## config.mk

```make
export PLATFORM = asap7
export DESIGN_NAME = dec_onehot2bin
export DESIGN_NICKNAME = d
export VERILOG_FILES = /design/src/rtl/dec_onehot2bin.sv
export SDC_FILE = /design/constraint.sdc
export NUM_CORES = 1
export LEC_CHECK = 0
export BUFFER_PORTS_ARGS = -buffer_cell BUFx4_ASAP7_75t_R
export CORE_MARGIN = 0.5
export CORE_UTILIZATION = 41
export CORNER = WC
export DETAILED_ROUTE_END_ITERATION = 6
export GPL_ROUTABILITY_DRIVEN = 1
export PLACE_DENSITY = 0.65
export SETUP_SLACK_MARGIN = 30.0
export SLEW_MARGIN = 40
export SYNTH_ARGS = -nofsm -noshare
export SYNTH_HDL_FRONTEND = slang
export SYNTH_SLANG_ARGS = --single-unit
```

## constraint.sdc

```tcl
# times in ps, capacitances in fF
create_clock -name clk -period 580 [get_ports clk]
set_input_delay 87 -clock clk [delete_from_list [all_inputs] [get_ports clk]]
set_output_delay 87 -clock clk [all_outputs]
set_load 1 [all_outputs]
```

## src/rtl/dec_onehot2bin.sv

```systemverilog
// One-hot to binary decoder with valid/ready handshakes and a 2-entry output FIFO.
// Optional saturating multi-hot counter on err_cnt when ERR_CNT_EN is defined.
module dec_onehot2bin #(
  parameter int N = 15,
  parameter int W = 4
`ifdef ERR_CNT_EN
  ,
  parameter int CNT_W = 8
`endif
) (
  input  logic             clk,
  input  logic             rst,
  input  logic             in_valid,
  output logic             in_ready,
  input  logic [N-1:0]     in,
  output logic             out_valid,
  input  logic             out_ready,
  output logic [W-1:0]     out,
`ifdef ERR_CNT_EN
  output logic [CNT_W-1:0] err_cnt,
`endif
  output logic             err
);

  typedef enum logic [1:0] {EMPTY, ONE, TWO} occ_e;

  occ_e           state_q, state_d;
  logic           in_ready_q, out_valid_q;
  logic [W-1:0]   head_code_q, tail_code_q;
  logic           head_err_q, tail_err_q;
  logic [W-1:0]   dec_code;
  logic           dec_err;
  logic           push, pop;

  assign push = in_valid & in_ready_q;
  assign pop  = out_valid_q & out_ready;

  // Lowest set bit wins, so multi-hot words still yield a deterministic code.
  always_comb begin
    // NOTE: every always_comb output gets a default first so no latch is inferred.
    dec_code = W'(N);
    dec_err  = |(in & (in - N'(1)));
    for (int k = N - 1; k >= 0; k--) begin
      if (in[k]) dec_code = W'(k);
    end
  end

  always_comb begin
    state_d = state_q;
    unique case (state_q)
      EMPTY: if (push) state_d = ONE;
      ONE: begin
        if (push && !pop)      state_d = TWO;
        else if (!push && pop) state_d = EMPTY;
      end
      TWO:     if (pop) state_d = ONE;
      default: state_d = EMPTY;
    endcase
  end

  always_ff @(posedge clk) begin
    if (!rst) begin
      // NOTE: sequential state uses non-blocking assignments only, so every
      // register samples pre-edge values regardless of statement order.
      state_q     <= EMPTY;
      in_ready_q  <= 1'b1;
      out_valid_q <= 1'b0;
      head_code_q <= '0;
      head_err_q  <= 1'b0;
      tail_code_q <= '0;
      tail_err_q  <= 1'b0;
    end else begin
      state_q     <= state_d;
      in_ready_q  <= (state_d != TWO);
      out_valid_q <= (state_d != EMPTY);
      if (state_q == TWO) begin
        if (pop) begin
          head_code_q <= tail_code_q;
          head_err_q  <= tail_err_q;
        end
      end else if (push) begin
        // New word goes straight to head when the head is free or leaving now.
        if (state_q == EMPTY || pop) begin
          head_code_q <= dec_code;
          head_err_q  <= dec_err;
        end else begin
          tail_code_q <= dec_code;
          tail_err_q  <= dec_err;
        end
      end
    end
  end

`ifdef ERR_CNT_EN
  logic [CNT_W-1:0] err_cnt_q;

  always_ff @(posedge clk) begin
    if (!rst) begin
      err_cnt_q <= '0;
    end else if (push && dec_err && (err_cnt_q != '1)) begin
      err_cnt_q <= err_cnt_q + CNT_W'(1);
    end
  end

  assign err_cnt = err_cnt_q;
`endif

  assign in_ready  = in_ready_q;
  assign out_valid = out_valid_q;
  assign out       = head_code_q;
  assign err       = head_err_q;

endmodule

```

## asap7_excerpts/config.mk

```make
# Some lines of asap7/config.mk
# A value set with ?= is a default, which the design's own settings replace.
export DONT_USE_CELLS          = *x1p*_ASAP7* *xp*_ASAP7*
export DONT_USE_CELLS          += SDF* ICG*
export IO_PLACER_H             ?= M4
export IO_PLACER_V             ?= M5
export PLACE_DENSITY ?= 0.60
export MIN_ROUTING_LAYER       ?= M2
export MIN_CLK_ROUTING_LAYER   ?= M4
export MAX_ROUTING_LAYER       ?= M7
```

## asap7_excerpts/tech.lef

```lef
# Some lines of asap7/lef/asap7_tech_1x_201209.lef
LAYER M2
  TYPE ROUTING ;
  DIRECTION HORIZONTAL ;
  WIDTH 0.018 ;
  PITCH 0.045 0.036 ;
END M2
LAYER M3
  TYPE ROUTING ;
  DIRECTION VERTICAL ;
  PITCH 0.036 ;
  WIDTH 0.018 ;
END M3
LAYER M4
  TYPE ROUTING ;
  DIRECTION HORIZONTAL ;
  PITCH 0.048 ;
  WIDTH 0.024 ;
END M4
LAYER M5
  TYPE ROUTING ;
  DIRECTION VERTICAL ;
  PITCH 0.048 ;
  WIDTH 0.024 ;
END M5
LAYER M6
  TYPE ROUTING ;
  DIRECTION HORIZONTAL ;
  PITCH 0.064 ;
  WIDTH 0.032 ;
END M6
LAYER M7
  TYPE ROUTING ;
  DIRECTION VERTICAL ;
  PITCH 0.064 ;
  WIDTH 0.032 ;
  TYPE ROUTING ;
  DIRECTION VERTICAL ;
END M7
# Some lines of asap7/lef/asap7sc7p5t_28_R_1x_220121a.lef
SITE asap7sc7p5t
  CLASS CORE ;
  SIZE 0.054 BY 0.270 ;
END asap7sc7p5t
```

## asap7_excerpts/setRC.tcl

```tcl
# Some lines of asap7/setRC.tcl
# Resistance in kohm and capacitance in fF, per um of wire. Final timing uses extracted values instead.
set_layer_rc -layer M2 -resistance 4.62311E-02 -capacitance 1.84542E-01
set_layer_rc -layer M3 -resistance 3.63251E-02 -capacitance 1.53955E-01
set_layer_rc -layer M4 -resistance 2.03083E-02 -capacitance 1.89434E-01
set_layer_rc -layer M5 -resistance 1.93005E-02 -capacitance 1.71593E-01
set_layer_rc -layer M6 -resistance 1.18619E-02 -capacitance 1.76146E-01
set_layer_rc -layer M7 -resistance 1.25311E-02 -capacitance 1.47030E-01
set_wire_rc -signal -resistance 3.23151E-02 -capacitance 1.73323E-01
set_wire_rc -clock -resistance 5.13971E-02 -capacitance 1.44549E-01
```

## asap7_excerpts/cells.lib

```liberty
/* Excerpt of the cell library that the flow read, with its values unchanged. Cells: for some kinds
   of gate, the type with the most total area after synthesis of run 1. Some cells of the worst
   setup path after layout of run 1 are included. Delay tables are given for some arcs of that path,
   cut to the rows and columns near its slews and loads. Where several tables fit an arc's edges,
   the slowest sets its delay; tables that set no delay on this path are left out. All files have
   the units and conditions of the first. Everything else is left out. */
/* asap7/lib/NLDM/asap7sc7p5t_AO_RVT_SS_nldm_211120.lib.gz */
library (asap7sc7p5t_AO_RVT_SS_nldm_211120) {
  delay_model : table_lookup;
  capacitive_load_unit (1,ff);
  leakage_power_unit : "1pW";
  time_unit : "1ps";
  voltage_unit : "1V";
  nom_temperature : 100;
  nom_voltage : 0.63;
  operating_conditions (PVT_0P63V_100C) {
    process : 1;
    temperature : 100;
    voltage : 0.63;
  }
  cell (AO211x2_ASAP7_75t_R) {
    area : 0.23328;
    leakage_power () {
      value : 2513.79;
    }
    pin (Y) {
      direction : output;
      function : "(A1 * A2) + (B) + (C)";
      max_capacitance : 92.16;
    }
    pin (A1) {
      direction : input;
      capacitance : 0.843544;
    }
    pin (A2) {
      direction : input;
      capacitance : 0.793978;
    }
    pin (B) {
      direction : input;
      capacitance : 0.768002;
    }
    pin (C) {
      direction : input;
      capacitance : 0.807729;
    }
  }
}
/* asap7/lib/NLDM/asap7sc7p5t_INVBUF_RVT_SS_nldm_220122.lib.gz */
library (asap7sc7p5t_INVBUF_RVT_SS_nldm_211120) {
  lu_table_template (delay_template_7x7_x1) {
    variable_1 : input_net_transition;
    variable_2 : total_output_net_capacitance;
  }
  cell (BUFx4_ASAP7_75t_R) {
    area : 0.10206;
    pin (Y) {
      direction : output;
      function : "A";
      max_capacitance : 184.32;
      timing () {
        related_pin : "A";
        timing_sense : positive_unate;
        timing_type : combinational;
        cell_fall (delay_template_7x7_x1) {
          index_1 ("5, 10");
          index_2 ("2.88, 5.76");
          values ( \
            "39.754, 45.3062", \
            "41.3493, 46.899" \
          );
        }
      }
    }
    pin (A) {
      direction : input;
      capacitance : 0.511385;
    }
  }
  cell (INVx1_ASAP7_75t_R) {
    area : 0.04374;
    leakage_power () {
      value : 707.158;
    }
    pin (Y) {
      direction : output;
      function : "!A";
      max_capacitance : 46.08;
    }
    pin (A) {
      direction : input;
      capacitance : 0.578766;
    }
  }
}
/* asap7/lib/NLDM/asap7sc7p5t_OA_RVT_SS_nldm_211120.lib.gz */
library (asap7sc7p5t_OA_RVT_SS_nldm_211120) {
  lu_table_template (delay_template_7x7_x1) {
    variable_1 : input_net_transition;
    variable_2 : total_output_net_capacitance;
  }
  cell (OA211x2_ASAP7_75t_R) {
    area : 0.11664;
    leakage_power () {
      value : 2244.72;
    }
    pin (Y) {
      direction : output;
      function : "(A1 * B * C) + (A2 * B * C)";
      max_capacitance : 92.16;
      timing () {
        related_pin : "B";
        timing_sense : positive_unate;
        timing_type : combinational;
        when : "(A1 * A2 * C)";
        cell_fall (delay_template_7x7_x1) {
          index_1 ("10, 20, 40");
          index_2 ("1.44, 2.88");
          values ( \
            "54.3689, 60.5942", \
            "57.5715, 63.7942", \
            "64.5959, 70.8144" \
          );
        }
      }
    }
    pin (A1) {
      direction : input;
      capacitance : 0.452518;
    }
    pin (A2) {
      direction : input;
      capacitance : 0.481403;
    }
    pin (B) {
      direction : input;
      capacitance : 0.364942;
    }
    pin (C) {
      direction : input;
      capacitance : 0.375156;
    }
  }
}
/* asap7/lib/NLDM/asap7sc7p5t_SEQ_RVT_SS_nldm_220123.lib */
library (asap7sc7p5t_SEQ_RVT_SS_nldm_220123) {
  cell (DFFHQNx1_ASAP7_75t_R) {
    area : 0.2916;
    leakage_power () {
      value : 3148.24;
    }
    pin (QN) {
      direction : output;
      function : "IQN";
      max_capacitance : 46.08;
    }
    pin (CLK) {
      direction : input;
      capacitance : 0.446638;
    }
    pin (D) {
      direction : input;
      capacitance : 0.524726;
    }
    ff (IQN,IQNN) {
      clocked_on : "CLK";
      next_state : "!D";
    }
  }
}
/* asap7/lib/NLDM/asap7sc7p5t_SIMPLE_RVT_SS_nldm_211120.lib.gz */
library (asap7sc7p5t_SIMPLE_RVT_SS_nldm_211120) {
  lu_table_template (delay_template_7x7_x1) {
    variable_1 : input_net_transition;
    variable_2 : total_output_net_capacitance;
  }
  cell (OR4x1_ASAP7_75t_R) {
    area : 0.10206;
    pin (Y) {
      direction : output;
      function : "(A) + (B) + (C) + (D)";
      max_capacitance : 46.08;
      timing () {
        related_pin : "D";
        timing_sense : positive_unate;
        timing_type : combinational;
        cell_fall (delay_template_7x7_x1) {
          index_1 ("10, 20, 40, 80");
          index_2 ("5.76, 11.52, 23.04");
          values ( \
            "91.0416, 120.609, 176.954", \
            "92.8381, 122.403, 178.752", \
            "96.0238, 125.631, 181.93", \
            "101.72, 131.353, 187.615" \
          );
        }
      }
    }
    pin (A) {
      direction : input;
      capacitance : 0.553988;
    }
    pin (B) {
      direction : input;
      capacitance : 0.50988;
    }
    pin (C) {
      direction : input;
      capacitance : 0.505853;
    }
    pin (D) {
      direction : input;
      capacitance : 0.524946;
    }
  }
  cell (OR5x1_ASAP7_75t_R) {
    area : 0.11664;
    pin (Y) {
      direction : output;
      function : "(A) + (B) + (C) + (D) + (E)";
      max_capacitance : 46.08;
      timing () {
        related_pin : "C";
        timing_sense : positive_unate;
        timing_type : combinational;
        cell_fall (delay_template_7x7_x1) {
          index_1 ("40, 80");
          index_2 ("0.72, 1.44");
          values ( \
            "73.5133, 80.5999", \
            "80.0134, 87.1486" \
          );
        }
      }
    }
    pin (A) {
      direction : input;
      capacitance : 0.483058;
    }
    pin (B) {
      direction : input;
      capacitance : 0.434739;
    }
    pin (C) {
      direction : input;
      capacitance : 0.433194;
    }
    pin (D) {
      direction : input;
      capacitance : 0.434474;
    }
    pin (E) {
      direction : input;
      capacitance : 0.47167;
    }
  }
}
```

Use of the excerpt's cells after synthesis of run 1.
Instances and area: DFFHQNx1 (number 14, area of all instances 4.082 µm²); OA211x2 (number 13, area of all instances 1.516 µm²); INVx1 (number 21, area of all instances 0.919 µm²); AO211x2 (number 3, area of all instances 0.700 µm²); OR5x1 (number 3, area of all instances 0.350 µm²); OR4x1 (number 2, area of all instances 0.204 µm²); types not in the excerpt (21) (number 72, area of all instances 7.377 µm²); all cells (number 128, area of all instances 15.149 µm²).

Slew, load and delay along the final worst setup path of run 1. Loads are pin plus wire capacitance. Wire resistance can move a delay away from a plain table lookup.

Path kind: in2reg. Input arrival: 87.0 ps.

Arc by arc: BUFx4 (timing arc A->Y, transitions fall->fall, wire delay to the input 0.0 ps, input slew 0.1 ps, load 4.54 fF, arc delay 41.3 ps); OR4x1 (timing arc D->Y, transitions fall->fall, wire delay to the input 0.2 ps, input slew 25.2 ps, load 6.12 fF, arc delay 95.1 ps); OR5x1 (timing arc C->Y, transitions fall->fall, wire delay to the input 0.8 ps, input slew 78.1 ps, load 0.40 fF, arc delay 76.5 ps); OA211x2 (timing arc C->Y, transitions fall->fall, wire delay to the input 0.0 ps, input slew 22.8 ps, load 1.19 fF, arc delay 60.2 ps); OR5x1 (timing arc E->Y, transitions fall->fall, wire delay to the input 0.1 ps, input slew 22.6 ps, load 0.49 fF, arc delay 71.8 ps); OA211x2 (timing arc B->Y, transitions fall->fall, wire delay to the input 0.0 ps, input slew 23.2 ps, load 0.57 fF, arc delay 54.9 ps).

Data arrival time: 488.1 ps. Data required time: 636.4 ps. Slack: 148.4 ps.

==> results of run 1 <==
-- power by group --
group | internal, uW | leakage [uW] | switching, uW
Combinational | 12.5 | 0.165 | 9.59
Clock | 4.16 | 0.00283 | 6.56
Sequential | 26.5 | 0.0387 | 1.53
Total | 43.1 | 0.206 | 17.7
-- state kept, by name, summed over array words and instances, names as in the netlist --
register,flops
out_valid,1
out,4
tail_err_q,1
in_ready,1
tail_code_q,4
err,1
state_q,2
-- Yosys cell counts --
cell type	instances
INVx1	21
DFFHQNx1	14
OA211x2	13
BUFx2	8
OA21x2	8
AO21x1	7
NAND2x1	7
OR2x2	6
NOR2x1	5
AND2x2	4
AOI21x1	4
AND3x1	3
AO211x2	3
OR3x1	3
OR4x2	3
OR5x1	3
AO22x1	2
AOI211x1	2
BUFx6f	2
OAI21x1	2
OR4x1	2
AO221x1	1
AO222x2	1
AOI22x1	1
MAJx2	1
OA22x2	1
OA31x2	1
-- layout by cell type (no fill, tap or decap) --
cell / instances
BUFx2: 3
OA21x2: 8
AOI211x1: 2
AOI22x1: 1
OR4x2: 3
OA31x2: 1
AO21x1: 7
OR3x1: 3
OAI21x1: 2
NOR2x1: 5
AND3x1: 3
OA211x2: 13
BUFx4: 25
OA22x2: 1
OR2x2: 6
AO22x1: 2
MAJx2: 1
NAND2x1: 7
DFFHQNx1: 14
OR5x1: 3
AO222x2: 1
OR4x1: 2
AO221x1: 1
AOI21x1: 4
AO211x2: 3
INVx1: 21
AND2x2: 4
-- layer usage --
metal / track usage, % / up-vias / share of wire [%]
M1: - / 489 / -
M2: 16.0 / 602 / 41
M3: 12.9 / 41 / 47
M4: 1.86 / 21 / 5.7
M5: 2.69 / 0 / 5.3
M6: 0 / 0 / 0
M7: 0 / - / 0
-- cells by family after synthesis --
family / synth area share [%]
simple gates: 22.1
compound gates: 38.2
flops: 26.9
fa+ha+maj: 0.866
buf+inv: 11.8
-- layout make-up --
class                           count  share of cell area, %
Sequential cell                    14                   22.3
Tap cell                           44                   7.00
Clock buffer                        3                   1.19
Multi-Input combinational cell     83                   50.6
Inverter                           21                   5.01
Timing Repair Buffer               25                   13.9
-- through the flow --
step                      cells  total power [uW]  utilization (%)  setup WS, ps  hold WS, ps
after floorplan             128              45.0                -           112         82.1
after global placement      187              51.0             50.9          85.3         85.2
after detailed placement    187              51.2             50.9          81.6         88.5
after CTS                   190              61.4             51.5           151         72.8
after global routing        190              63.4             51.5           148         71.4
final                       190              61.0             51.5           148         74.2
-- final timing paths --
check / from / to / depth (start not counted)
setup / recovery: in[0] / err / 6
hold / removal: rst / tail_err_q / 2
setup reg to reg: out_valid / tail_err_q / 5
hold reg to reg: out[3] / out[3] / 1
==> flow_metrics.py, run 1 <==
metrics = {
    "run_status": {
        "status": "complete, no violations",
    },
    "yosys": {
        "ys_seq_area_share_pct": 26.9,
        "mappedNetlistArea_um2": 15.1,
        "synthDistinctLibCells": 27,
        "yosysTopAreaCellShare_pct": 26.9,
        "yosys.area.top_type": "DFFHQNx1",
        "ys_warn_count": 1,
        "postSynthAreaPerCell_um2": 0.118,
        "synth_seq_cells": 14,
        "syn_nets": 147,
        "synth_area_leaders": "DFFHQNx1 (27%), OA211x2 (10%), INVx1 (6.1%)",
        "synthCells": 128,
    },
    "clock_network": {
        "numCtsBuffers": 3,
        "cts_resized": 0,
        "holdBufCountCts": 0,
        "clk_latency_ps": 60,
        "cts_max_level": 1,
        "clk_pin_slew_ps": 36,
        "clock_sinks": 14,
        "tritoncts": "done",
        "postCtsSetupBuffers": 0,
        "max-clock-path-buffers": 2,
        "cts-root-buf": "BUFx2",
    },
    "detailed_routing": {
        "vias": 1153,
        "detail-route-antenna-nets": 0,
        "routed_wl_um": 246,
        "drc": 0,
        "drt-initial-drc-count": 42,
        "drt-pass1-iter-count": 2,
        "wl_m4_um": 14,
        "wl_m2_um": 101,
        "post_drt_wl_per_cell_um": 1.29,
        "drt-vias-per-instance": 6.07,
        "route.m3.wl_um": 116,
    },
    "min_path": {
        "worstHoldPathType": "in -> reg",
    },
    "die": {
        "start_util_pct": 42.5,
        "die_area_um2": 50.1,
        "die_height_um": 7.08,
        "rows": 22,
        "io_pins": 26,
        "die_w_um": 7.08,
        "core_area_um2": 35.6,
    },
    "timing": {
        "max_freq_ghz": 2.32,
        "fin_crit_sh_pct": 74.4,
        "skew_ps": 3.94,
        "slew_viol_final": 0,
        "worstMarginPinSlew_ps": 125,
        "hold_viol": 0,
        "rsz0062_at_grt": "no",
        "min_period_ps": 432,
        "max_slew_margin_pct": 60.8,
        "setup_tns_ps": 0,
        "setup_viol": 0,
    },
    "global_routing": {
        "grt_pass1_wl_um": 444,
        "grt_usage_pct": 6.86,
        "grt_pass1_vias": 1117,
        "grt_max_degree": 13,
        "grt_overflow": 0,
    },
    "critical_path": {
        "slowest_stage": "OR4x1",
        "path_cells": "BUFx4 -> OR4x1 -> OR5x1 -> OA211x2 -> OR5x1 -> OA211x2",
        "cp_top_family": "simple AND/OR/NAND/NOR gates",
        "worstSetupEndpointType": "register",
        "startpoint_type": "input pin",
        "cp_slowest_stage_delay_ps": 95,
        "path_max_fanout": 8,
        "path_buf_inv": 1,
        "reg2reg_slack_ps": 217,
        "path_class": "in -> reg",
        "cp.arrival_ps": 488,
        "crit_required_ps": 636,
    },
    "final_layout": {
        "final_area_um2": 18.3,
        "multi_input_area_um2": 9.27,
        "fillers": 194,
        "nets": 167,
        "seqCellArea_um2": 4.08,
        "antenna_cells": 0,
        "drive_gt1_share_pct": 47.3,
        "areaGrowthSynthToFinish_pct": 21.0,
    },
    "placed_design": {
        "dpl_cell_area_um2": 18.1,
        "place_hpwl_um": 202,
        "place.gp.congestion": 0.503,
        "numPortBuffers": 25,
    },
    "power_and_ir_drop": {
        "leakage_uw": 0.206,
        "power_density_mw_per_mm2": 3330,
        "vdd_drop_max_mv": 0.790,
    },
    "flow_run": {
        "cap_viol_max_count": 0,
    },
}
Note: power is estimated with default switching activity, not from simulation.
==> run 2: changes to the inputs <==
==> constraint.sdc (replaced) <==
# times in ps, capacitances in fF
create_clock -name clk -period 419 [get_ports clk]
set_input_delay 62.85 -clock clk [delete_from_list [all_inputs] [get_ports clk]]
set_output_delay 62.85 -clock clk [all_outputs]
set_load 1 [all_outputs]
==> run 2 against run 1 <==
Sequential power up 38%. Largest power group unchanged. Die area unchanged. Core utilization up 3.4 points. Final cell count up 8.4%. Critical path depth unchanged. Wire length up 9.8%. Largest cell class unchanged. Sequential share of layout area down 1.4 points. Non-clock buffer count up 15.
==> flow_metrics.py, run 2 (synthesized netlist as in run 1, its figures left out) <==
metrics = {
    "die": {
        "die_area_um2": 50.1,
        "die_height_um": 7.08,
        "core_area_um2": 35.6,
        "start_util_pct": 42.5,
        "die_w_um": 7.08,
        "io_pins": 26,
        "rows": 22,
    },
    "timing": {
        "max_slew_margin_pct": 59.8,
        "min_period_ps": 374,
        "slew_viol_final": 0,
        "fin_crit_sh_pct": 89.2,
        "timing.hold.ws_ps": 45.0,
        "setup_viol": 0,
        "rsz0062_at_grt": "no",
        "setup_tns_ps": 0,
        "max_freq_ghz": 2.68,
        "hold_viol": 0,
        "skew_ps": 5.30,
        "worstMarginPinSlew_ps": 128,
    },
    "clock_network": {
        "tritoncts": "done",
        "clock_sinks": 14,
        "clk_pin_slew_ps": 41,
        "clk_latency_ps": 64,
        "cts_resized": 0,
        "postCtsSetupBuffers": 0,
        "holdBufCountCts": 0,
        "cts_max_level": 1,
        "cts-root-buf": "BUFx2",
        "numCtsBuffers": 3,
        "max-clock-path-buffers": 2,
    },
    "critical_path": {
        "crit_end": "err",
        "path_class": "in -> reg",
        "r2r_cells": 5,
        "reg2reg_slack_ps": 53,
        "cp.arrival_ps": 435,
        "cp_top_family": "simple AND/OR/NAND/NOR gates",
        "crit_required_ps": 480,
        "crit_start": "in[4]",
        "reg2reg_from": "out_valid",
        "startpoint_type": "input pin",
        "path_cells": "BUFx4 -> OR4x2 -> OR5x1 -> OA211x2 -> OR5x1 -> OA211x2",
        "path_max_fanout": 3,
        "cp.depth": 6,
        "worstSetupEndpointType": "register",
        "cp_slowest_stage_delay_ps": 75,
        "path_buf_inv": 1,
        "timing.rr.end": "tail_err_q",
        "slowest_stage": "OR4x2",
    },
    "global_routing": {
        "grt_pass1_vias": 1209,
        "grt_busiest_layer": "M2",
        "grt_usage_pct": 7.24,
        "grt_overflow": 0,
        "gr-usage-m2_pct": 16.0,
        "grt_pass1_wl_um": 472,
        "grt_max_degree": 13,
        "gr-usage-m4_pct": 2.03,
        "grtUsagem3_pct": 14.6,
    },
    "final_layout": {
        "areaGrowthSynthToFinish_pct": 29.1,
        "drive_gt1_share_pct": 52.5,
        "final_cell_mix": "BUFx4 (25), INVx1 (21), BUFx2 (17)",
        "stdcell_count": 206,
        "antenna_cells": 0,
        "final_area_um2": 19.6,
        "nets": 182,
        "final_common_cell": "BUFx4",
        "fillers": 197,
        "multi_input_area_um2": 9.27,
        "fin_util_pct": 54.9,
        "seqCellArea_um2": 4.08,
    },
    "detailed_routing": {
        "drc": 0,
        "vias": 1256,
        "drt-initial-drc-count": 30,
        "detail-route-antenna-nets": 0,
        "drt-pass1-iter-count": 2,
        "drt-vias-per-instance": 6.10,
        "post_drt_wl_per_cell_um": 1.31,
        "routed_wl_um": 270,
    },
    "run_status": {
        "status": "complete, no violations",
    },
    "placed_design": {
        "dpl_cell_area_um2": 19.2,
        "place.gp.congestion": 0.504,
        "place_hpwl_um": 227,
        "numPortBuffers": 25,
        "place_inst": 202,
    },
    "power_and_ir_drop": {
        "vdd_drop_max_mv": 1.33,
        "leakage_uw": 0.224,
        "power_density_mw_per_mm2": 4630,
    },
    "flow_run": {
        "cap_viol_max_count": 0,
    },
    "min_path": {
        "worstHoldPathType": "in -> reg",
    },
}
[run 2: changes by cell type in the layout (fill, tap and decap cells not counted), sizes merged]
| cell | change |
|---|---|
| BUF | +16 |
[run 2: how the worst min path moves through the flow]
stage                 from         end  slack (ps)  cells past startpoint
global placement    out[3]      out[3]          86                      1
CTS                    rst  tail_err_q          46                      2
detailed placement  out[3]      out[3]          88                      1
global route           rst  tail_err_q          45                      2
floorplan              rst  state_q[0]          69                      1
finish                 rst  tail_err_q          45                      2
[run 2: metal layers]
layer | up-vias | routed length, um
M1 | 520 | -
M2 | 660 | 110
M3 | 57 | 133
M4 | 19 | 15
M5 | 0 | 10
M6 | 0 | 0
M7 | - | 0
[run 2: final cells by class]
cell class / count / share of cell area (%)
inverter: 21 / 4.70
multi-input combinational: 83 / 47.4
timing repair buffer: 40 / 18.7
tap: 44 / 6.56
clock buffer: 4 / 1.72
sequential: 14 / 20.9
[run 2: metrics by stage]
stage	setup slack (ps)	power [uW]
finish	45.2	90.6
global route	34.8	93.5
CTS	46.2	91.0
detailed placement	-25.1	72.5
global placement	-24.6	72.2
floorplan	-22.1	62.2
[run 2: power by group]
part	internal [uW]	total [uW]	switching, uW
logic	18.5	32.5	13.8
registers	36.6	38.7	2.09
clock network	9.10	19.4	10.3
total	64.2	90.6	26.2
==> run 3: changes to the inputs <==
--- a/config.mk
+++ b/config.mk
@@ -9,10 +9,12 @@
 export CORE_MARGIN = 0.5
 export CORE_UTILIZATION = 41
 export CORNER = WC
+export CTS_BUF_LIST = BUFx8_ASAP7_75t_R
 export DETAILED_ROUTE_END_ITERATION = 6
 export GPL_ROUTABILITY_DRIVEN = 1
 export PLACE_DENSITY = 0.65
 export SETUP_SLACK_MARGIN = 30.0
+export SKIP_LAST_GASP = 1
 export SLEW_MARGIN = 40
 export SYNTH_ARGS = -nofsm -noshare
 export SYNTH_HDL_FRONTEND = slang
==> run 3 against run 2 <==
Global-route usage barely moved. Final cell count did not move. Non-clock buffer count did not move. Combinational power barely moved. Count of clock-buffer cells in the layout did not move. Critical path depth did not move. Hold slack improved by 9.7 ps. Clock power rose by 85%. Die area did not move. Fmax fell by 1.4%. Critical endpoint unchanged. Highest routed layer unchanged.
==> flow_metrics.py, run 3 (synthesized netlist as in run 1, its figures left out) <==
metrics = {
    "detailed_routing": {
        "post_drt_wl_per_cell_um": 1.30,
        "routed_wl_um": 268,
        "drt-initial-drc-count": 10,
        "drc": 0,
        "drt-pass1-iter-count": 2,
        "vias": 1228,
        "drt-vias-per-instance": 5.96,
        "detail-route-antenna-nets": 0,
    },
    "placed_design": {
        "place.gp.congestion": 0.504,
        "numPortBuffers": 25,
        "place_hpwl_um": 227,
        "dpl_cell_area_um2": 19.2,
        "pre_cts_ws_ps": -25.1,
    },
    "timing": {
        "skew_ps": 1.76,
        "hold_viol": 0,
        "setup_slack_ps": 39.9,
        "min_period_ps": 379,
        "max_slew_margin_pct": 60.5,
        "max_freq_ghz": 2.64,
        "setup_viol": 0,
        "slew_viol_final": 0,
        "timing.hold.ws_ps": 54.7,
        "setup_tns_ps": 0,
        "fin_crit_sh_pct": 90.5,
        "rsz0062_at_grt": "no",
        "worstMarginPinSlew_ps": 127,
    },
    "power_and_ir_drop": {
        "seq_power_share_pct": 36.4,
        "p_sw_uw": 26.4,
        "leakage_uw": 0.233,
        "vdd_drop_max_mv": 1.82,
        "pwr-share-comb_pct": 30.2,
        "switching_share_pct": 24.6,
        "p_clk_share_pct": 33.4,
        "power_density_mw_per_mm2": 5390,
        "p_int_uw": 80.6,
    },
    "clock_network": {
        "cts_resized": 0,
        "postCtsSetupBuffers": 0,
        "tritoncts": "done",
        "clock_sinks": 14,
        "cts_max_level": 1,
        "max-clock-path-buffers": 2,
        "numCtsBuffers": 3,
        "holdBufCountCts": 0,
        "cts-root-buf": "BUFx8",
        "clk_pin_slew_ps": 19,
        "clk_latency_ps": 61,
    },
    "die": {
        "die_area_um2": 50.1,
        "io_pins": 26,
        "die_w_um": 7.08,
        "rows": 22,
        "start_util_pct": 42.5,
        "die_height_um": 7.08,
        "core_area_um2": 35.6,
    },
    "final_layout": {
        "final_common_cell": "BUFx4",
        "final_cell_mix": "BUFx4 (25), INVx1 (21), DFFHQNx1 (14), BUFx2 (14), OA211x2 (13)",
        "antenna_cells": 0,
        "nets": 182,
        "fin_util_pct": 55.9,
        "areaGrowthSynthToFinish_pct": 31.5,
        "drive_gt1_share_pct": 52.5,
        "final_area_um2": 19.9,
    },
    "critical_path": {
        "worstSetupEndpointType": "register",
        "path_class": "in -> reg",
        "startpoint_type": "input pin",
        "cp.arrival_ps": 434,
        "path_max_fanout": 3,
        "crit_required_ps": 474,
    },
    "global_routing": {
        "grt_pass1_vias": 1214,
        "grt_usage_pct": 7.21,
        "grt_pass1_wl_um": 471,
        "grt_overflow": 0,
        "grt_max_degree": 13,
    },
    "min_path": {
        "worstHoldPathType": "in -> reg",
    },
    "flow_run": {
        "cap_viol_max_count": 0,
    },
    "run_status": {
        "status": "complete, no violations",
    },
}
==> run 3: worst max-delay path: stages <==
cell     delay, ps
BUFx4           35
OR4x2           74
OR5x1           73
OA211x2         61
OR5x1           71
OA211x2         58
==> run 3: area by class of cell <==
| type | instances | area, um^2 |
|---|---|---|
| clock buffers | 4 | 0.700 |
| fillers | 193 | 15.7 |
| inverters | 21 | 0.919 |
| multi-input cells | 83 | 9.27 |
| flip-flops and latches | 14 | 4.08 |
| well taps | 44 | 1.28 |
| repair buffers | 40 | 3.66 |
==> run 3: power by group through the flow <==
stage,clock network (uW),logic [uW],registers (uW)
5_1_grt,37.0,34.2,39.3
3_3_place_gp,0,32.3,39.9
4_1_cts,36.1,32.6,39.1
6_report,35.8,32.5,39.0
2_1_floorplan,0,22.5,39.7
3_5_place_dp,0,32.5,40.0
==> run 3: worst paths after layout <==
path                            startpoint         end  slack, ps  depth (start not counted)
worst max register to register   out_valid  tail_err_q         56                          5
worst max-delay path                 in[8]         err         40                          6
worst min register to register      out[3]      out[3]         86                          1
worst min-delay path                   rst  tail_err_q         55                          2
==> run 3: stage by stage <==
stage / power [uW] / instances
final: 107 / 206
after global placement: 72.2 / 202
after global routing: 110 / 206
after detailed placement: 72.5 / 202
after CTS: 108 / 206
after floorplan: 62.2 / 128
==> run 3: per-layer routing <==
| metal | wire length [um] | vias up | GRT usage [%] |
|---|---|---|---|
| M1 | - | 520 | - |
| M2 | 110 | 637 | 16.0 |
| M3 | 133 | 52 | 14.6 |
| M4 | 14 | 19 | 2.03 |
| M5 | 10 | 0 | 2.24 |
| M6 | 0 | 0 | 0 |
| M7 | 0 | - | 0 |
